===== src/rtl/lcd_fmt_pkg.sv =====
`default_nettype none
// ============================================================================
// Module   : lcd_fmt_pkg
// Brief    : Shared types, constants and the hex-to-ASCII helper for the
//            6502 register-dump formatter feeding the HD44780 controller.
// Revision : 1.0  initial release
// ============================================================================
package lcd_fmt_pkg;

   // Frame sequencer states
   typedef enum logic [2:0] {
      IDLE  = 3'd0,
      CMD0  = 3'd1,
      LINE0 = 3'd2,
      CMD1  = 3'd3,
      LINE1 = 3'd4,
      DONE  = 3'd5
   } fmt_state_t;

   localparam int         FRAME_CHARS = 16;
   localparam logic [7:0] ASCII_SPACE = 8'h20;
   localparam logic [7:0] ASCII_COLON = 8'h3A;

   // Captured register set, carried around as one packed word
   typedef struct packed {
      logic [7:0]  a;
      logic [7:0]  x;
      logic [7:0]  y;
      logic [7:0]  sp;
      logic [15:0] pc;
      logic [7:0]  p;
   } fmt_snap_t;

   localparam int SNAP_W = $bits(fmt_snap_t);

   // One nibble to its ASCII hex digit, upper or lower case letters
   function automatic logic [7:0] hex_ascii(input logic [3:0] nibble, input logic lower);
      logic [7:0] w_ch;
      if (nibble < 4'd10)
         w_ch = 8'h30 + {4'h0, nibble};
      else if (lower)
         w_ch = 8'h61 + {4'h0, nibble} - 8'd10;
      else
         w_ch = 8'h41 + {4'h0, nibble} - 8'd10;
      return w_ch;
   endfunction

endpackage
`default_nettype wire


===== src/rtl/lcd_fmt_char_sel.sv =====
`default_nettype none
// ============================================================================
// Module   : lcd_fmt_char_sel
// Brief    : Screen layout. Maps {line, column, snapshot} to the ASCII byte.
//            Line 0: "A:hh X:hh Y:hh  "   Line 1: "P:hhhh S:hh F:hh"
// Revision : 1.0  initial release
// ============================================================================
module lcd_fmt_char_sel
   import lcd_fmt_pkg::*;
#(
   parameter int LOWER_HEX = 0
) (
   input  logic              line,
   input  logic [3:0]        idx,
   input  logic [SNAP_W-1:0] snap,
   output logic [7:0]        ch
);

   localparam logic C_LOWER = (LOWER_HEX != 0);

   fmt_snap_t w_snap;
   assign w_snap = fmt_snap_t'(snap);

   // Pick the character for the current column; unlisted columns are spaces
   always_comb begin
      ch = ASCII_SPACE;
      if (!line) begin
         case (idx)
            4'd0:  ch = 8'h41;                               // 'A'
            4'd1:  ch = ASCII_COLON;
            4'd2:  ch = hex_ascii(w_snap.a[7:4], C_LOWER);
            4'd3:  ch = hex_ascii(w_snap.a[3:0], C_LOWER);
            4'd5:  ch = 8'h58;                               // 'X'
            4'd6:  ch = ASCII_COLON;
            4'd7:  ch = hex_ascii(w_snap.x[7:4], C_LOWER);
            4'd8:  ch = hex_ascii(w_snap.x[3:0], C_LOWER);
            4'd10: ch = 8'h59;                               // 'Y'
            4'd11: ch = ASCII_COLON;
            4'd12: ch = hex_ascii(w_snap.y[7:4], C_LOWER);
            4'd13: ch = hex_ascii(w_snap.y[3:0], C_LOWER);
            default: ch = ASCII_SPACE;
         endcase
      end else begin
         case (idx)
            4'd0:  ch = 8'h50;                               // 'P'
            4'd1:  ch = ASCII_COLON;
            4'd2:  ch = hex_ascii(w_snap.pc[15:12], C_LOWER);
            4'd3:  ch = hex_ascii(w_snap.pc[11:8], C_LOWER);
            4'd4:  ch = hex_ascii(w_snap.pc[7:4], C_LOWER);
            4'd5:  ch = hex_ascii(w_snap.pc[3:0], C_LOWER);
            4'd7:  ch = 8'h53;                               // 'S'
            4'd8:  ch = ASCII_COLON;
            4'd9:  ch = hex_ascii(w_snap.sp[7:4], C_LOWER);
            4'd10: ch = hex_ascii(w_snap.sp[3:0], C_LOWER);
            4'd12: ch = 8'h46;                               // 'F'
            4'd13: ch = ASCII_COLON;
            4'd14: ch = hex_ascii(w_snap.p[7:4], C_LOWER);
            4'd15: ch = hex_ascii(w_snap.p[3:0], C_LOWER);
            default: ch = ASCII_SPACE;
         endcase
      end
   end

endmodule
`default_nettype wire


===== src/rtl/lcd_reg_formatter.sv =====
`default_nettype none
// ============================================================================
// Module   : lcd_reg_formatter
// Brief    : Snapshots the 6502 register set on a refresh request and streams
//            a 34-byte 16x2 frame (2 DDRAM commands + 32 characters) over a
//            valid/ready byte interface to the HD44780 controller.
//            Optional: LCD_FMT_SKIP_UNCHANGED_EN suppresses the byte stream
//            when the registers match the last frame that was fully sent.
// Revision : 1.0  initial release
// ============================================================================
module lcd_reg_formatter
   import lcd_fmt_pkg::*;
#(
   parameter logic [7:0] LINE0_CMD = 8'h80,
   parameter logic [7:0] LINE1_CMD = 8'hC0,
   parameter int         LOWER_HEX = 0
) (
   input  logic        clk,
   input  logic        rst_n,
   input  logic        start,
   input  logic [7:0]  reg_a,
   input  logic [7:0]  reg_x,
   input  logic [7:0]  reg_y,
   input  logic [7:0]  reg_sp,
   input  logic [15:0] reg_pc,
   input  logic [7:0]  reg_p,
   output logic        out_valid,
   input  logic        out_ready,
   output logic [7:0]  out_data,
   output logic        out_rs,
   output logic        busy,
   output logic        frame_done
);

   localparam logic [3:0] C_LAST_IDX = 4'(FRAME_CHARS - 1);

   fmt_state_t r_state;
   fmt_state_t w_next_state;
   logic [3:0] r_idx;
   logic       r_pending;
   fmt_snap_t  r_snap;
   fmt_snap_t  w_live;
   logic       w_go;
   logic       w_xfer;
   logic       w_skip;
   logic [7:0] w_char;

   assign w_live = '{a: reg_a, x: reg_x, y: reg_y, sp: reg_sp, pc: reg_pc, p: reg_p};
   assign w_go   = start || r_pending;
   assign w_xfer = out_valid && out_ready;

`ifdef LCD_FMT_SKIP_UNCHANGED_EN
   fmt_snap_t r_last;
   logic      r_last_vld;

   // Remember the snapshot of the last frame whose final character went out
   always_ff @(posedge clk or negedge rst_n) begin
      if (!rst_n) begin
         r_last     <= '0;
         r_last_vld <= 1'b0;
      end else if (r_state == LINE1 && w_xfer && r_idx == C_LAST_IDX) begin
         r_last     <= r_snap;
         r_last_vld <= 1'b1;
      end
   end

   assign w_skip = r_last_vld && (w_live == r_last);
`else
   assign w_skip = 1'b0;
`endif

   lcd_fmt_char_sel #(
      .LOWER_HEX (LOWER_HEX)
   ) u_char_sel (
      .line (r_state == LINE1),
      .idx  (r_idx),
      .snap (r_snap),
      .ch   (w_char)
   );

   // State register
   always_ff @(posedge clk or negedge rst_n) begin
      if (!rst_n)
         r_state <= IDLE;
      else
         r_state <= w_next_state;
   end

   // Next state and the byte presented to the controller
   always_comb begin
      w_next_state = r_state;
      out_valid    = 1'b0;
      out_data     = 8'h00;
      out_rs       = 1'b0;
      busy         = 1'b1;
      frame_done   = 1'b0;
      case (r_state)
         IDLE: begin
            busy = 1'b0;
            if (w_go)
               w_next_state = w_skip ? DONE : CMD0;
         end
         CMD0: begin
            out_valid = 1'b1;
            out_data  = LINE0_CMD;
            if (w_xfer)
               w_next_state = LINE0;
         end
         LINE0: begin
            out_valid = 1'b1;
            out_data  = w_char;
            out_rs    = 1'b1;
            if (w_xfer && r_idx == C_LAST_IDX)
               w_next_state = CMD1;
         end
         CMD1: begin
            out_valid = 1'b1;
            out_data  = LINE1_CMD;
            if (w_xfer)
               w_next_state = LINE1;
         end
         LINE1: begin
            out_valid = 1'b1;
            out_data  = w_char;
            out_rs    = 1'b1;
            if (w_xfer && r_idx == C_LAST_IDX)
               w_next_state = DONE;
         end
         DONE: begin
            frame_done   = 1'b1;
            w_next_state = IDLE;
         end
         default: begin
            busy         = 1'b0;
            w_next_state = IDLE;
         end
      endcase
   end

   // Column counter; the 4-bit roll-over returns it to 0 as each line completes
   always_ff @(posedge clk or negedge rst_n) begin
      if (!rst_n)
         r_idx <= 4'd0;
      else if ((r_state == LINE0 || r_state == LINE1) && w_xfer)
         r_idx <= r_idx + 4'd1;
   end

   // Requests arriving while a frame is active collapse into a single pending flag
   always_ff @(posedge clk or negedge rst_n) begin
      if (!rst_n)
         r_pending <= 1'b0;
      else if (r_state == IDLE)
         r_pending <= 1'b0;
      else if (start)
         r_pending <= 1'b1;
   end

   // Freeze the register set on the edge that leaves IDLE
   always_ff @(posedge clk or negedge rst_n) begin
      if (!rst_n)
         r_snap <= '0;
      else if (r_state == IDLE && w_go)
         r_snap <= w_live;
   end

endmodule
`default_nettype wire


===== config.mk =====
export PLATFORM = asap7
export DESIGN_NAME = lcd_reg_formatter
export DESIGN_NICKNAME = d
export VERILOG_FILES = /design/src/rtl/lcd_fmt_pkg.sv /design/src/rtl/lcd_fmt_char_sel.sv /design/src/rtl/lcd_reg_formatter.sv
export SDC_FILE = /design/constraint.sdc
export NUM_CORES = 1
export LEC_CHECK = 0
export ABC_CLOCK_PERIOD_IN_PS = 1153
export BUFFER_PORTS_ARGS = -buffer_cell BUFx2_ASAP7_75t_R
export CORE_MARGIN = 1.2
export CORE_UTILIZATION = 61
export CORNER = TC
export CTS_BUF_LIST = BUFx8_ASAP7_75t_R
export CTS_CLUSTER_SIZE = 28
export DETAILED_ROUTE_END_ITERATION = 10
export PLACE_DENSITY = 0.95
export SKIP_LAST_GASP = 1
export SYNTH_ARGS = -nofsm -noshare
export SYNTH_HDL_FRONTEND = slang
export SYNTH_HIERARCHICAL = 1
export SYNTH_MINIMUM_KEEP_SIZE = 0
export SYNTH_SLANG_ARGS = --single-unit

===== constraint.sdc =====
# times in ps, capacitances in fF
create_clock -name clk -period 1153 [get_ports clk]
set_clock_uncertainty 15 [all_clocks]
set_input_delay 172.95 -clock clk [delete_from_list [all_inputs] [get_ports clk]]
set_output_delay 172.95 -clock clk [all_outputs]
set_load 1 [all_outputs]

===== asap7_excerpts/config.mk =====
# From asap7/config.mk (excerpt)
# A value set with ?= is a default, which the design's own settings replace.
export DONT_USE_CELLS          = *x1p*_ASAP7* *xp*_ASAP7*
export DONT_USE_CELLS          += SDF* ICG*
export IO_PLACER_H             ?= M4
export IO_PLACER_V             ?= M5
export MIN_ROUTING_LAYER       ?= M2
export MIN_CLK_ROUTING_LAYER   ?= M4
export MAX_ROUTING_LAYER       ?= M7

===== asap7_excerpts/tech.lef =====
# From asap7/lef/asap7_tech_1x_201209.lef (excerpt)
LAYER M1
  TYPE ROUTING ;
  DIRECTION VERTICAL ;
  PITCH 0.036 ;
  WIDTH 0.018 ;
END M1
LAYER M2
  TYPE ROUTING ;
  DIRECTION HORIZONTAL ;
  WIDTH 0.018 ;
  PITCH 0.045 0.036 ;
END M2
LAYER M3
  TYPE ROUTING ;
  DIRECTION VERTICAL ;
  PITCH 0.036 ;
  WIDTH 0.018 ;
END M3
LAYER M4
  TYPE ROUTING ;
  DIRECTION HORIZONTAL ;
  PITCH 0.048 ;
  WIDTH 0.024 ;
END M4
LAYER M5
  TYPE ROUTING ;
  DIRECTION VERTICAL ;
  PITCH 0.048 ;
  WIDTH 0.024 ;
END M5
LAYER M6
  TYPE ROUTING ;
  DIRECTION HORIZONTAL ;
  PITCH 0.064 ;
  WIDTH 0.032 ;
END M6
LAYER M7
  TYPE ROUTING ;
  DIRECTION VERTICAL ;
  PITCH 0.064 ;
  WIDTH 0.032 ;
  TYPE ROUTING ;
  DIRECTION VERTICAL ;
END M7
# From asap7/lef/asap7sc7p5t_28_R_1x_220121a.lef (excerpt)
SITE asap7sc7p5t
  CLASS CORE ;
  SIZE 0.054 BY 0.270 ;
END asap7sc7p5t

===== asap7_excerpts/setRC.tcl =====
# From asap7/setRC.tcl (excerpt)
# kohm/um and fF/um, for estimates until the routed wires are extracted.
set_layer_rc -layer M2 -resistance 4.62311E-02 -capacitance 1.84542E-01
set_layer_rc -layer M3 -resistance 3.63251E-02 -capacitance 1.53955E-01
set_layer_rc -layer M4 -resistance 2.03083E-02 -capacitance 1.89434E-01
set_layer_rc -layer M5 -resistance 1.93005E-02 -capacitance 1.71593E-01
set_layer_rc -layer M6 -resistance 1.18619E-02 -capacitance 1.76146E-01
set_layer_rc -layer M7 -resistance 1.25311E-02 -capacitance 1.47030E-01
set_wire_rc -signal -resistance 3.23151E-02 -capacitance 1.73323E-01
set_wire_rc -clock -resistance 5.13971E-02 -capacitance 1.44549E-01

===== asap7_excerpts/cells.lib =====
/* An excerpt, not the whole library; the values are those that the flow read. Cells: for some kinds
   of gate, the type with the most instances after synthesis of the first run. It also covers part
   of the worst setup path after layout of the first run. Some of that path's arcs have their delay
   table, with only the index points near the path's slews and loads. Where several tables fit an
   arc's edges, the slowest sets its delay; tables that set no delay on this path are left out.
   Further tables are examples, with their first few index points only. All files have the units and
   conditions of the first. Everything else is left out. */
/* asap7/lib/NLDM/asap7sc7p5t_AO_RVT_TT_nldm_211120.lib.gz */
library (asap7sc7p5t_AO_RVT_TT_nldm_211120) {
  delay_model : table_lookup;
  capacitive_load_unit (1,ff);
  leakage_power_unit : "1pW";
  time_unit : "1ps";
  voltage_unit : "1V";
  nom_temperature : 25;
  nom_voltage : 0.7;
  operating_conditions (PVT_0P7V_25C) {
    process : 1;
    temperature : 25;
    voltage : 0.7;
  }
  lu_table_template (delay_template_7x7_x1) {
    variable_1 : input_net_transition;
    variable_2 : total_output_net_capacitance;
  }
  cell (AO22x1_ASAP7_75t_R) {
    area : 0.13122;
    pin (Y) {
      direction : output;
      function : "(A1 * A2) + (B1 * B2)";
      max_capacitance : 46.08;
      timing () {
        related_pin : "A1";
        timing_sense : positive_unate;
        timing_type : combinational;
        when : "(A2 * !B1 * B2)";
        cell_fall (delay_template_7x7_x1) {
          index_1 ("20, 40, 80, 160");
          index_2 ("0.72, 1.44");
          values ( \
            "29.2917, 32.5972", \
            "34.2114, 37.5139", \
            "41.7628, 45.2601", \
            "52.3665, 56.1478" \
          );
        }
      }
    }
    pin (A1) {
      direction : input;
      capacitance : 0.373286;
    }
    pin (A2) {
      direction : input;
      capacitance : 0.408576;
    }
    pin (B1) {
      direction : input;
      capacitance : 0.396932;
    }
    pin (B2) {
      direction : input;
      capacitance : 0.423442;
    }
  }
}
/* asap7/lib/NLDM/asap7sc7p5t_INVBUF_RVT_TT_nldm_220122.lib.gz */
library (asap7sc7p5t_INVBUF_RVT_TT_nldm_211120) {
  lu_table_template (delay_template_7x7_x1) {
    variable_1 : input_net_transition;
    variable_2 : total_output_net_capacitance;
  }
  cell (BUFx2_ASAP7_75t_R) {
    area : 0.0729;
    pin (Y) {
      direction : output;
      function : "A";
      max_capacitance : 92.16;
      timing () {
        related_pin : "A";
        timing_sense : positive_unate;
        timing_type : combinational;
        cell_rise (delay_template_7x7_x1) {
          index_1 ("10, 20");
          index_2 ("1.44, 2.88");
          values ( \
            "18.9382, 22.2233", \
            "22.2077, 25.515" \
          );
        }
      }
    }
    pin (A) {
      direction : input;
      capacitance : 0.534279;
    }
  }
  cell (INVx1_ASAP7_75t_R) {
    area : 0.04374;
    leakage_power () {
      value : 51.1588;
    }
    pin (Y) {
      direction : output;
      function : "!A";
      max_capacitance : 46.08;
      timing () {
        related_pin : "A";
        timing_sense : negative_unate;
        timing_type : combinational;
        cell_fall (delay_template_7x7_x1) {
          index_1 ("40, 80, 160");
          index_2 ("1.44, 2.88, 5.76");
          values ( \
            "17.8226, 24.5832, 35.049", \
            "23.7179, 33.1966, 47.1425", \
            "31.2389, 44.3655, 63.7283" \
          );
        }
      }
    }
    pin (A) {
      direction : input;
      capacitance : 0.619928;
    }
  }
}
/* asap7/lib/NLDM/asap7sc7p5t_OA_RVT_TT_nldm_211120.lib.gz */
library (asap7sc7p5t_OA_RVT_TT_nldm_211120) {
  lu_table_template (delay_template_7x7_x1) {
    variable_1 : input_net_transition;
    variable_2 : total_output_net_capacitance;
  }
  cell (OA21x2_ASAP7_75t_R) {
    area : 0.10206;
    leakage_power () {
      value : 177.822;
    }
    pin (Y) {
      direction : output;
      function : "(A1 * B) + (A2 * B)";
      max_capacitance : 92.16;
      timing () {
        related_pin : "A2";
        timing_sense : positive_unate;
        timing_type : combinational;
        cell_rise (delay_template_7x7_x1) {
          index_1 ("20, 40");
          index_2 ("1.44, 2.88");
          values ( \
            "25.0815, 28.7889", \
            "30.4579, 34.2161" \
          );
        }
      }
    }
    pin (A1) {
      direction : input;
      capacitance : 0.554684;
    }
    pin (A2) {
      direction : input;
      capacitance : 0.584891;
    }
    pin (B) {
      direction : input;
      capacitance : 0.572654;
    }
  }
}
/* asap7/lib/NLDM/asap7sc7p5t_SEQ_RVT_TT_nldm_220123.lib */
library (asap7sc7p5t_SEQ_RVT_TT_nldm_220123) {
  power_lut_template (passive_power_template_7x1) {
    variable_1 : input_transition_time;
  }
  cell (DFFASRHQNx1_ASAP7_75t_R) {
    area : 0.37908;
    leakage_power () {
      value : 288.555;
    }
    pin (QN) {
      direction : output;
      function : "IQN";
      max_capacitance : 46.08;
    }
    pin (CLK) {
      direction : input;
      capacitance : 0.462899;
      internal_power () {
        when : "(!D * !RESETN * !SETN * !QN)";
        rise_power (passive_power_template_7x1) {
          index_1 ("5, 10, 20");
          values ( \
            "0.267014, 0.264108, 0.259228" \
          );
        }
      }
    }
    pin (D) {
      direction : input;
      capacitance : 0.561679;
    }
    pin (RESETN) {
      direction : input;
      capacitance : 0.73979;
    }
    pin (SETN) {
      direction : input;
      capacitance : 1.07945;
    }
    ff (IQN,IQNN) {
      clear : "!SETN";
      clocked_on : "CLK";
      next_state : "!D";
      preset : "!RESETN";
    }
  }
}
/* asap7/lib/NLDM/asap7sc7p5t_SIMPLE_RVT_TT_nldm_211120.lib.gz */
library (asap7sc7p5t_SIMPLE_RVT_TT_nldm_211120) {
  lu_table_template (delay_template_7x7_x1) {
    variable_1 : input_net_transition;
    variable_2 : total_output_net_capacitance;
  }
  cell (AND3x1_ASAP7_75t_R) {
    area : 0.08748;
    leakage_power () {
      value : 100.76;
    }
    pin (Y) {
      direction : output;
      function : "(A * B * C)";
      max_capacitance : 46.08;
    }
    pin (A) {
      direction : input;
      capacitance : 0.589755;
    }
    pin (B) {
      direction : input;
      capacitance : 0.553015;
    }
    pin (C) {
      direction : input;
      capacitance : 0.55229;
    }
  }
  cell (NAND2x1_ASAP7_75t_R) {
    area : 0.08748;
    leakage_power () {
      value : 91.2355;
    }
    pin (Y) {
      direction : output;
      function : "(!A) + (!B)";
      max_capacitance : 46.08;
    }
    pin (A) {
      direction : input;
      capacitance : 0.990183;
    }
    pin (B) {
      direction : input;
      capacitance : 0.990331;
    }
  }
  cell (NOR2x1_ASAP7_75t_R) {
    area : 0.08748;
    pin (Y) {
      direction : output;
      function : "(!A * !B)";
      max_capacitance : 46.08;
      timing () {
        related_pin : "A";
        timing_sense : negative_unate;
        timing_type : combinational;
        cell_rise (delay_template_7x7_x1) {
          index_1 ("10, 20");
          index_2 ("2.88, 5.76");
          values ( \
            "19.6124, 30.8605", \
            "22.4117, 33.688" \
          );
        }
      }
    }
    pin (A) {
      direction : input;
      capacitance : 1.00136;
    }
    pin (B) {
      direction : input;
      capacitance : 1.01718;
    }
  }
  cell (OR4x1_ASAP7_75t_R) {
    area : 0.10206;
    pin (Y) {
      direction : output;
      function : "(A) + (B) + (C) + (D)";
      max_capacitance : 46.08;
      timing () {
        related_pin : "B";
        timing_sense : positive_unate;
        timing_type : combinational;
        cell_fall (delay_template_7x7_x1) {
          index_1 ("5, 10, 20");
          index_2 ("0.72, 1.44");
          values ( \
            "34.338, 38.4063", \
            "35.3552, 39.434", \
            "37.5363, 41.6042" \
          );
        }
      }
    }
    pin (A) {
      direction : input;
      capacitance : 0.596175;
    }
    pin (B) {
      direction : input;
      capacitance : 0.551855;
    }
    pin (C) {
      direction : input;
      capacitance : 0.547777;
    }
    pin (D) {
      direction : input;
      capacitance : 0.567232;
    }
  }
}

* Yosys cells after proc, flatten, opt, wreduce, memory -nomap -nowiden
Cells that the tools add are included. W data, S select, Z words.
Word-level totals: input bits 60, output and inout bits 12, bits in registers 64
Operators by class: reductions and logical operators 15, eq/ne operators 25, add/subtract/negate cells 43, order comparisons 14, multiplexer cells 30
Operators with widths (number):
- $mux W8 | 15
- $add A7 B4 Y8 const A | 14
- $sub A8 B4 Y8 const B | 14
- $add A6 B4 Y7 const A | 14
- $pmux W8 S12 | 1
- $pmux W8 S10 | 1
- $lt A4 B4 Y1 const B | 14
- $eq A4 B4 Y1 const B | 8
- $pmux W8 S3 | 1
- $eq A4 B3 Y1 const B | 4
- $mux W3 | 5
- $pmux W3 S5 | 1
- $ne A2 B2 Y1 const B | 5
- $eq A4 B2 Y1 const B | 2
- $eq A3 B2 Y1 const B | 2
- $eq A3 B3 Y1 const B | 2
- $mux W1 | 6
- $reduce_or A3 Y1 | 2
- $reduce_and A5 Y1 | 1
- $reduce_or A5 Y1 | 1
- $add A4 B1 Y4 const B | 1
- $eq A4 B1 Y1 const B | 1
- $logic_and A1 B1 Y1 | 4
- $logic_not A4 Y1 | 1
- other kinds (6) | 7

* Longest topological paths before layout
Gate-level depths: netlist of the first run.
depth after elaboration 7, gate-level depth with buffers 11, mapped depth without buffers 9

* By module
Netlist of the first run, hierarchy kept.
Modules (own cells, without submodules):
- lcd_reg_formatter | cells an instance 299, seq. area each 24.261 µm², area each 43.507 µm², times used 1
- lcd_fmt_char_sel | cells an instance 220, seq. area each 0.000 µm², area each 22.016 µm², times used 1

* Least setup slack after synthesis of the first run
OpenSTA, ideal clock, no wires.
kind reg2out, start register r_idx[0], end output port out_data[6], cell stages (with the launch flop) 10, arrival time 323.1 ps, buffers on the path 1, slack 642.0 ps, path through DFFASRHQNx1 INVx1 BUFx2 AND4x2 OA21x2 OR4x1 NOR3x1 AO32x1 OA21x2 AO21x1
On the way: word-level cells in the longest chain between the ends 5
RTL lines:
- from (decl) | line lcd_reg_formatter.sv:39 | logic [3:0] r_idx;
- from (signal assigned) | line lcd_reg_formatter.sv:145 | r_idx <= r_idx + 4'd1;
- $eq A4 B1 Y1 (tied with other cells) | line lcd_fmt_char_sel.sv:28, lcd_fmt_char_sel.sv:44
- $reduce_or A3 Y1 (no line)
- $pmux W8 S12 or $pmux W8 S10 (tied branches) | line lcd_fmt_char_sel.sv:44, lcd_fmt_char_sel.sv:28
- $mux W8 * | line lcd_fmt_char_sel.sv:27 | if (!line) begin
- via w_char[6] | line lcd_reg_formatter.sv:46 | logic [7:0] w_char;
- $pmux W8 S3 * | line lcd_reg_formatter.sv:97 | case (r_state)
- to (decl) | line lcd_reg_formatter.sv:29 | output logic [7:0] out_data,
The timed path passes the listed nets; every way through them passes the cells marked *.

* Worst setup path after layout of the first run
Same ends and word-level chain as after synthesis.

* Use of the excerpt's cells after synthesis of the first run
Instances and area:
- INVx1 | number 105, area of all instances 4.593 µm²
- OA21x2 | number 72, area of all instances 7.348 µm²
- NAND2x1 | number 66, area of all instances 5.774 µm²
- DFFASRHQNx1 | number 64, area of all instances 24.261 µm²
- AND3x1 | number 29, area of all instances 2.537 µm²
- NOR2x1 | number 12, area of all instances 1.050 µm²
- OR4x1 | number 11, area of all instances 1.123 µm²
- AO22x1 | number 7, area of all instances 0.919 µm²
- BUFx2 | number 7, area of all instances 0.510 µm²
- types not in the excerpt (29) | number 146, area of all instances 17.409 µm²
- total | number 519, area of all instances 65.523 µm²

* Cell delays on the worst setup path of the routed design of the first run
Loads are pin plus wire capacitance. Wire resistance can move a delay away from a plain table lookup.
Launch: kind reg2out, launch clock arrival 51.6 ps
Arc by arc:
- DFFASRHQNx1 | pins CLK to QN, edges rise to fall, input wire delay 0.0 ps, slew at the input 13.8 ps, load 3.17 fF, arc delay 71.5 ps
- INVx1 | pins A to Y, edges fall to rise, input wire delay 0.2 ps, slew at the input 40.5 ps, load 10.11 fF, arc delay 56.6 ps
- INVx1 | pins A to Y, edges rise to fall, input wire delay 1.1 ps, slew at the input 97.1 ps, load 3.63 fF, arc delay 39.4 ps
- AND3x1 | pins B to Y, edges fall to fall, input wire delay 0.3 ps, slew at the input 47.1 ps, load 7.76 fF, arc delay 48.9 ps
- AO22x1 | pins A1 to Y, edges fall to fall, input wire delay 2.0 ps, slew at the input 60.0 ps, load 0.76 fF, arc delay 38.2 ps
- OR4x1 | pins B to Y, edges fall to fall, input wire delay 0.1 ps, slew at the input 12.3 ps, load 1.11 fF, arc delay 38.0 ps
- NOR2x1 | pins A to Y, edges fall to rise, input wire delay 0.1 ps, slew at the input 16.8 ps, load 3.41 fF, arc delay 23.3 ps
- AO32x1 | pins A3 to Y, edges rise to rise, input wire delay 0.6 ps, slew at the input 35.2 ps, load 1.53 fF, arc delay 32.2 ps
- OA21x2 | pins A2 to Y, edges rise to rise, input wire delay 0.2 ps, slew at the input 21.1 ps, load 0.72 fF, arc delay 23.5 ps
- AO21x1 | pins B to Y, edges rise to rise, input wire delay 0.1 ps, slew at the input 10.0 ps, load 0.65 fF, arc delay 15.2 ps
- BUFx2 | pins A to Y, edges rise to rise, input wire delay 0.1 ps, slew at the input 12.0 ps, load 1.22 fF, arc delay 19.1 ps
End of the path: arrival time 462.2 ps, data required time 965.1 ps, slack 502.8 ps

==> flow_summary.yaml, run 1 <==
run_status:
  outcome: "finished clean"
grt:
  grt_pass1_wl_um: 2180
  grt_max_degree: 69
  grtUsageTotal_pct: 9.96
  grt_pass1_vias: 4848
  grt_overflow: 0
timing:
  fin_tns_setup_ps: 0
  period_share_pct: 56.4
  hold_viol: 0
  rsz0062_at_grt: "false"
  slew-limit-headroom_pct: 29.9
  final-setup-viol-count: 0
  tightest_slew_ps: 224
  fin_crit_ps: 650
  holdWs_ps: 55.9
  clock.fmax_ghz: 1.54
  slew_violations: 0
die:
  die_x_um: 12.8
  dieArea_sq_um: 163
  initial_core_util_pct: 63.6
  coreArea_sq_um: 103
  die_h_um: 12.8
  placementRows: 37
  ios: 72
clock_network:
  cts_buffers: 9
  cts_hold_buf: 0
  cts_resized: 0
  clockRootBuffer: "BUFx8"
  clkTransAtPathRegs_ps: 14
  postCtsSetupBuffers: 0
  cts.sinks: 64
  cts_tree: "built"
  h-tree-depth: 3
  clk_latency_ps: 53
  cts.path.max_buffers: 2
final_layout:
  fillers: 517
  diodes: 0
  syn_to_final_growth_pct: 15.4
  fin_nets: 704
  drive_above_1_share_pct: 35.4
drt:
  drc: 0
  ant_nets: 0
  wl_um: 1350
  num_vias: 5154
  viasPerCell: 7.15
  first_pass_iters: 4
  first_iter_violations: 142
  wl_per_cell_um: 1.87
setup_path:
  crit_chain: "INVx1, INVx1, AND3x1, AO22x1, OR4x1, NOR2x1, AO32x1, OA21x2, AO21x1, BUFx2"
  cp-start-kind: "flip-flop"
  cp.arrival_ps: 462
  crit_path_end_kind: "output port"
  required_ps: 965
  cpMostUsedCell: "INVx1"
  path_buf_inv: 3
  cpPeakStageDelay_ps: 71
  cp_top_family: "buffers and inverters"
  critical_path_class: "reg -> out"
  crit_slowest_cell: "DFFASRHQNx1"
  cp_max_fo: 14
min_path:
  min_path_type: "reg -> reg"
power:
  p_clk_share_pct: 10.7
  net-switching-power_uw: 218
  switching_share_pct: 41.2
  leakage_uw: 0.0535
  internal-power_uw: 312
  max-vdd-ir-drop_uv: 3960
  p_comb_share_pct: 61.4
  seqPwrFrac_pct: 27.9
  power.density_nw_per_um2: 7010
  power.total_uw: 530
synth:
  syn_avg_cell_area_sq_um: 0.126
  syn_inst: 519
  netlist_area_sq_um: 65.5
  synthFlopType: "DFFASRHQNx1"
  synth_top_area_share_pct: 37.0
  synth_top_area_cell: "DFFASRHQNx1"
  synthTopCellsByCount: "105 x INVx1, 72 x OA21x2, 66 x NAND2x1"
  ys_types: 38
  synth_seq_cells: 64
  yosysWarnings: 33
  synth_area_leaders: "DFFASRHQNx1 37%, OA21x2 11%, NAND2x1 8.8%"
  ys_seq_area_share_pct: 37.0
  yosysMostFrequentCell: "INVx1"
  async_flop_share_pct: 100
placed_design:
  hpwlAfterDp_um: 1030
  numPortBuffers: 71
  place.gp.congestion: 0.670
job:
  maxCapViolations: 0
-- worst paths after layout --
| kind | start | end | slack (ps) | depth (start not counted) |
|---|---|---|---|---|
| max | r_idx[0] | out_data[6] | 503 | 10 |
| min | r_snap[54] | r_snap[54] | 56 | 2 |
| max reg2reg | r_state[0] | r_snap[28] | 794 | 5 |
| min reg2reg | r_snap[54] | r_snap[54] | 56 | 2 |
| max in group asynchronous | rst_n | r_snap[21] | 926 | 2 |
| min in group asynchronous | rst_n | r_snap[43] | 153 | 2 |
-- per-stage QoR --
| step | setup WS (ps) | utilization (%) | instance area (sq um) | cells |
|---|---|---|---|---|
| final | 503 | 73.4 | 75.6 | 721 |
| after global routing | 489 | 73.4 | 75.6 | 721 |
| after CTS | 510 | 73.4 | 75.6 | 721 |
| after detailed placement | 570 | 71.3 | 73.5 | 707 |
| after global placement | 579 | 71.3 | 73.5 | 707 |
| after floorplan | 642 | - | 68.3 | 582 |
-- layout make-up --
cell class / instances / area [sq um] / share of cell area [%]
clock inverter: 3 / 0.219 / 0.289
tie: 65 / 2.84 / 3.76
sequential: 64 / 24.3 / 32.1
multi-input combinational: 325 / 34.2 / 45.2
tap: 74 / 2.16 / 2.85
timing repair buffer: 74 / 5.44 / 7.19
inverter: 105 / 4.59 / 6.07
clock buffer: 11 / 1.92 / 2.55
-- power groups by stage --
stage	sequential (uW)	combinational [uW]	clock, uW
final	148	326	56.8
after floorplan	142	299	0
after detailed placement	149	320	0
after global placement	148	313	0
after CTS	148	322	57.0
after global routing	150	339	59.2
-- worst register-to-register path: stages (launching register included) --
cell and delay [ps]:
DFFASRHQNx1 97, AND3x1 44, OAI21x1 17, BUFx3 66, NAND2x1 71, OA21x2 28
-- cell usage in the layout, fill, tap and decap left out, drive strengths merged, types with 11 or more instances in the layout --
cell	count
AND2	13
AND3	31
AND4	11
BUF	85
DFFASRHQN	64
INV	108
NAND2	66
NOR2	13
OA21	72
OA211	13
OAI21	11
OR3	17
OR4	11
TIEHI	64
XNOR2	21
-- registers in the layout (all words and copies together), names as in the netlist --
signal	flops
r_snap	56
r_idx	4
r_state	3
r_pending	1
-- per-layer routing --
layer  vias to the layer above  GRT usage, %  routed length, um
M7                           -             0                  0
M6                           0             0                  0
M5                           0          4.16                 82
M4                          89          3.41                179
M3                         491          19.4                641
M2                        2645          22.1                445
M1                        1929             -                  -
-- kinds of logic (layout without fill, tap and decap cells) --
family	count (synthesis)	count (layout)	synth area share, %
AOI/OAI and AO/OA	128	128	22.1
other	2	65	0.134
and+or+nand+nor	175	175	24.7
DFF	64	64	37.0
xor gates and xnor gates	22	22	5.38
buffers and inverters	128	193	10.7
Power figures use the tool's default switching activity.
==> run 2: changes to the inputs <==
ABC_AREA = 1   (was not set)
ABC_CLOCK_PERIOD_IN_PS = 540   (was 1153)
CORE_UTILIZATION = 55   (was 61)
PLACE_DENSITY = 0.91   (was 0.95)
clock period = 540 ps   (was 1153 ps; I/O delays follow)
==> run 2 against run 1 <==
Worst setup slack lost 480 ps. First-iteration DRC count shrank 23%. Via count grew 6.1%. Cell count grew 21%. Clock power grew 110%. Routed wire length grew 7.8%. Global-route usage shrank 1.3 points. Cell area grew 22%. Critical path depth grew 1. Combinational power grew to 2.7 times the previous value. Non-clock buffer count grew 2. Die area grew 33%. Critical path type unchanged. Largest cell class unchanged. Highest routed layer unchanged.
==> flow_summary.yaml, run 2 <==
timing:
  tightest_slew_ps: 160
  hold_viol: 0
  fin_tns_setup_ps: 0
  fin_crit_ps: 514
  slew_violations: 0
  period_share_pct: 95.2
  final-setup-viol-count: 0
  clock.fmax_ghz: 1.95
  slew-limit-headroom_pct: 49.9
  holdWs_ps: 25.1
  rsz0062_at_grt: "false"
placed_design:
  hpwlAfterDp_um: 1230
  place.gp.congestion: 0.645
  numPortBuffers: 71
setup_path:
  cp_max_fo: 8
  cpPeakStageDelay_ps: 72
  required_ps: 444
  crit_path_end_kind: "output port"
  cp.arrival_ps: 418
  crit_slowest_cell: "INVx1"
  critical_path_class: "reg -> out"
  crit_chain: "INVx1, NOR2x2, NAND2x2, NOR2x2, AOI21x1, NAND2x1, INVx1, NAND3x1, NAND2x2, AO21x1, BUFx2"
  cp-start-kind: "flip-flop"
power:
  leakage_uw: 0.0620
  max-vdd-ir-drop_uv: 3850
  power.density_nw_per_um2: 14000
synth:
  netlist_area_sq_um: 83.4
  synthTopCellsByCount: "116 x NOR2x1, 111 x INVx1, 67 x NAND2x1"
  synth_top_area_share_pct: 29.1
  synth_seq_cells: 64
  synth_area_leaders: "DFFASRHQNx1 29%, NOR2x1 12%, NAND2x1 7.0%"
  async_flop_share_pct: 100
  syn_avg_cell_area_sq_um: 0.128
  ys_types: 35
  synth_top_area_cell: "DFFASRHQNx1"
  yosysMostFrequentCell: "NOR2x1"
  syn_inst: 651
  yosysWarnings: 33
  ys_seq_area_share_pct: 29.1
  synthFlopType: "DFFASRHQNx1"
final_layout:
  top_register: "r_snap"
  syn_to_final_growth_pct: 10.9
  reg.largest.list: "r_snap x56, r_idx x4, r_state x3"
  final_util_pct: 62.1
  final_common_cell: "NOR2x1"
  final_cell_mix: "116 x NOR2x1, 113 x INVx1, 71 x BUFx2"
  fin_nets: 839
  largest_reg_flops: 56
  fillers: 775
  drive_above_1_share_pct: 26.7
  diodes: 0
grt:
  grt_overflow: 0
  grt_pass1_wl_um: 2390
  grt_max_degree: 44
  grt_pass1_vias: 5308
  grtUsageTotal_pct: 8.64
drt:
  first_pass_iters: 4
  num_vias: 5469
  wl_per_cell_um: 1.66
  drc: 0
  wl_um: 1450
  viasPerCell: 6.26
  first_iter_violations: 109
  ant_nets: 0
clock_network:
  cts.sinks: 64
  clk_latency_ps: 52
  cts_hold_buf: 0
  h-tree-depth: 3
  clkTransAtPathRegs_ps: 15
  clockRootBuffer: "BUFx8"
  cts_buffers: 9
  cts.path.max_buffers: 2
  cts_tree: "built"
die:
  ios: 72
  die_x_um: 14.7
  coreArea_sq_um: 149
  initial_core_util_pct: 56.0
  dieArea_sq_um: 216
  placementRows: 45
  die_h_um: 14.7
run_status:
  outcome: "finished clean"
job:
  maxCapViolations: 0
min_path:
  min_path_type: "in -> async"
## run 2: kinds of logic after synthesis
| group | count (synthesis) | synth area share (%) |
|---|---|---|
| other | 2 | 0.105 |
| AOI/OAI and AO/OA | 127 | 16.3 |
| and+or+nand+nor | 301 | 39.8 |
| xor gates and xnor gates | 15 | 2.90 |
| DFF | 64 | 29.1 |
| buffers and inverters | 142 | 11.8 |
## run 2: area by class of cell
cell class	instances	area [sq um]	area share, %
Tap cell	90	2.62	2.84
Clock buffer	10	1.75	1.89
Inverter	120	5.73	6.20
Clock inverter	6	0.335	0.363
Sequential cell	64	24.3	26.2
Timing Repair Buffer	76	5.73	6.20
Multi-Input combinational cell	443	49.2	53.2
Tie cell	65	2.84	3.07
## run 2: metal layers
metal	vias up	part of all wire, %	routed length (um)	track usage [%]
M4	54	9.6	140	2.21
M6	0	0	0	0
M2	2929	37	542	19.4
M1	2197	-	-	-
M3	289	48	705	17.3
M5	0	4.5	66	3.26
M7	-	0	0	0
## run 2: report_power, final
| part | internal [uW] | switching (uW) |
|---|---|---|
| clock network | 65.3 | 51.8 |
| registers | 243 | 56.2 |
| logic | 336 | 540 |
| total | 645 | 648 |
## run 2: repair_timing
action,in CTS,in global routing
setup buffers,0,0
endpoints found under the setup margin,0,1
resized for setup,0,1
## run 2: final timing paths
check                            from           to  slack [ps]  depth (start not counted)
max                          r_idx[3]  out_data[6]          26                         11
min                             rst_n    r_snap[8]          25                          1
max reg2reg                r_state[1]    r_snap[0]         167                          5
min reg2reg                  r_idx[2]     r_idx[2]          50                          1
max in group asynchronous       rst_n   r_snap[33]         373                          2
min in group clk            reg_sp[5]   r_snap[29]          33                          2
## run 2: critical path, delay by kind of cell (launching register included)
family / cells / cell delay, ps
AND/OR/NAND/NOR: 6 / 156
buffers and inverters: 3 / 108
flip-flops: 1 / 62
AO/OA/AOI/OAI: 2 / 36
## run 2: through the flow
step | std cells | setup WS (ps) | cell area [sq um] | power [uW]
after floorplan | 714 | 158 | 86.2 | 1150
after global placement | 858 | 79.1 | 90.4 | 1160
after detailed placement | 858 | 74.0 | 90.4 | 1180
after CTS | 874 | 15.0 | 92.5 | 1300
after global routing | 874 | 8.19 | 92.5 | 1350
final | 874 | 26.2 | 92.5 | 1290
==> run 3: changes to the inputs <==
ABC_CLOCK_PERIOD_IN_PS = 485   (was 540)
CORE_UTILIZATION = 60   (was 55)
PLACE_DENSITY = 0.95   (was 0.91)
SYNTH_HIERARCHICAL = not set   (was 1)
SYNTH_MINIMUM_KEEP_SIZE = not set   (was 0)
TNS_END_PERCENT = 5   (was not set)
clock period = 485 ps   (was 540 ps; I/O delays follow)
==> run 3 against run 2 <==
Cell area down 11%. Clock power up 12%. Global-route usage up 1.3 points. Cell count down 11%. Count of clock-buffer cells in the layout unchanged. Routed wire length down 3.6%. Synthesized cell count down 14%. Power down 0.62%. Sequential power up 33%. Sequential share of layout area up 3.1 points.
==> flow_summary.yaml, run 3 <==
run_status:
  outcome: "finished clean"
synth:
  syn_inst: 559
  ys_seq_area_share_pct: 34.0
  synthFlopType: "DFFASRHQNx1"
  ys_types: 35
  synth_compound_area_share_pct: 20.4
  synth_adder_area_share_pct: 0
  synth_top_area_share_pct: 34.0
  synth_top_area_cell: "DFFASRHQNx1"
  yosysWarnings: 1
  yosys.area_share.simple_pct: 35.0
  synth_area_leaders: "DFFASRHQNx1 34%, NOR2x1 13%, AO21x1 7.8%"
  yosysMostFrequentCell: "NOR2x1"
  synthTopCellsByCount: "109 x NOR2x1, 64 x AO21x1, 64 x DFFASRHQNx1"
  async_flop_share_pct: 100
  netlist_area_sq_um: 71.4
  synthXorXnorAreaFrac_pct: 3.59
  synth_seq_cells: 64
  syn_avg_cell_area_sq_um: 0.128
  synth_comb_area_leader: "simple AND/OR/NAND/NOR gates"
setup_path:
  cp_max_fo: 6
  crit_path_end_kind: "output port"
  cp.arrival_ps: 371
  cp-start-kind: "flip-flop"
  critical_path_class: "reg -> out"
  ff2ff_path_depth: 5
  required_ps: 397
grt:
  grt_overflow: 0
  grtUsageTotal_pct: 9.90
  grt_pass1_wl_um: 2330
  grt_max_degree: 50
  grt_pass1_vias: 5025
final_layout:
  largest_reg_flops: 56
  fillers: 542
  fin_nets: 753
  syn_to_final_growth_pct: 15.7
  ff_latch_area_sq_um: 24.3
  diodes: 0
  final_cell_mix: "109 x NOR2x1, 71 x BUFx2"
  final_common_cell: "NOR2x1"
  final_util_pct: 72.3
  top_register: "r_snap"
  multi_input_area_sq_um: 42.1
  reg.largest.list: "r_snap x56, r_idx x4, r_state x3"
  drive_above_1_share_pct: 24.1
power:
  max-vdd-ir-drop_uv: 7820
  seqPwrFrac_pct: 31.0
  leakage_uw: 0.0551
  net-switching-power_uw: 610
  p_clk_share_pct: 10.2
  power.density_nw_per_um2: 15600
  switching_share_pct: 47.5
  p_comb_share_pct: 58.8
  internal-power_uw: 675
  power.total_uw: 1290
clock_network:
  cts_hold_buf: 0
  clockRootBuffer: "BUFx8"
  cts_resized: 0
  cts_buffers: 9
  clkTransAtPathRegs_ps: 16
  postCtsSetupBuffers: 0
  clk_latency_ps: 55
  cts_tree: "built"
  cts.sinks: 64
  cts.path.max_buffers: 2
  h-tree-depth: 3
die:
  placementRows: 39
  die_x_um: 13.3
  ios: 72
  die_h_um: 13.3
  coreArea_sq_um: 114
  dieArea_sq_um: 177
  initial_core_util_pct: 62.5
drt:
  ant_nets: 0
  wl_um: 1400
  wl_per_cell_um: 1.81
  first_iter_violations: 144
  viasPerCell: 6.64
  drc: 0
  num_vias: 5145
  first_pass_iters: 6
placed_design:
  place.gp.congestion: 0.680
  numPortBuffers: 71
  hpwlAfterDp_um: 1110
timing:
  final-setup-viol-count: 0
  slew-limit-headroom_pct: 29.6
  clock.fmax_ghz: 2.18
  period_share_pct: 94.5
  fin_crit_ps: 458
  slew_violations: 0
  hold_viol: 0
  fin_tns_setup_ps: 0
  rsz0062_at_grt: "false"
  tightest_slew_ps: 225
min_path:
  min_path_cells: 2
  min_path_type: "in -> reg"
job:
  maxCapViolations: 0
run 3: cell types whose count changed after synthesis, moves of 11 or more:
cell | before | now
AO21x1 | 34 | 64
AO21x2 | 31 | 1
AOI21x1 | 15 | 26
BUFx12f | 12 | 0
INVx1 | 111 | 62
NAND2x1 | 67 | 43
NOR2x2 | 23 | 8
NOR3x1 | 18 | 7
run 3: per-stage QoR:
stage	hold WS [ps]	instance area, sq um	setup slack [ps]	cells
final	23.1	82.6	26.5	775
after floorplan	36.6	74.1	131	622
after global placement	61.9	80.5	93.4	760
after global routing	22.2	82.6	14.5	775
after detailed placement	63.1	80.5	88.3	760
after CTS	23.7	82.6	28.9	775
run 3: worst max-delay path: stages (launching register included):
cell	delay, ps
DFFASRHQNx1	95
NAND2x2	45
INVx3	18
NAND2x2	25
NOR2x1	24
AND2x2	25
OR4x1	35
NOR2x1	13
NOR2x1	13
BUFx2	21
run 3: area by class of cell:
type	count	share of cell area [%]
Tie cell	64	3.39
Sequential cell	64	29.4
Clock buffer	10	2.12
Tap cell	78	2.75
Multi-Input combinational cell	405	50.9
Timing Repair Buffer	77	6.97
Clock inverter	5	0.371
Inverter	72	4.10
run 3: power groups by stage:
| stage | Combinational (uW) | Sequential (uW) | Clock [uW] |
|---|---|---|---|
| floorplan | 691 | 373 | 0 |
| global placement | 735 | 397 | 0 |
| detailed placement | 748 | 401 | 0 |
| CTS | 754 | 398 | 132 |
| global route | 791 | 406 | 138 |
| finish | 755 | 399 | 131 |
run 3: logic make-up (layout without fill, tap and decap cells):
| group | Yosys count | after routing |
|---|---|---|
| xor+xnor | 16 | 16 |
| compound gates | 139 | 139 |
| other cells | 1 | 64 |
| buf+inv | 89 | 164 |
| simple gates | 250 | 250 |
| flops | 64 | 64 |
run 3: metal layers:
layer / GRT usage [%] / up-vias / wire length (um)
M7: 0 / - / 0
M6: 0 / 0 / 0
M5: 3.42 / 0 / 64
M4: 3.13 / 61 / 136
M3: 20.0 / 340 / 702
M2: 21.9 / 2736 / 498
M1: - / 2008 / -
run 3: final timing paths:
kind | from | to | slack [ps]
setup / recovery | r_idx[3] | out_data[3] | 27
hold / removal | reg_y[5] | r_snap[37] | 23
setup reg to reg | r_state[1] | r_snap[31] | 144
hold reg to reg | r_pending | r_pending | 63
max in group asynchronous | rst_n | r_snap[5] | 286
min in group asynchronous | rst_n | r_state[1] | 39
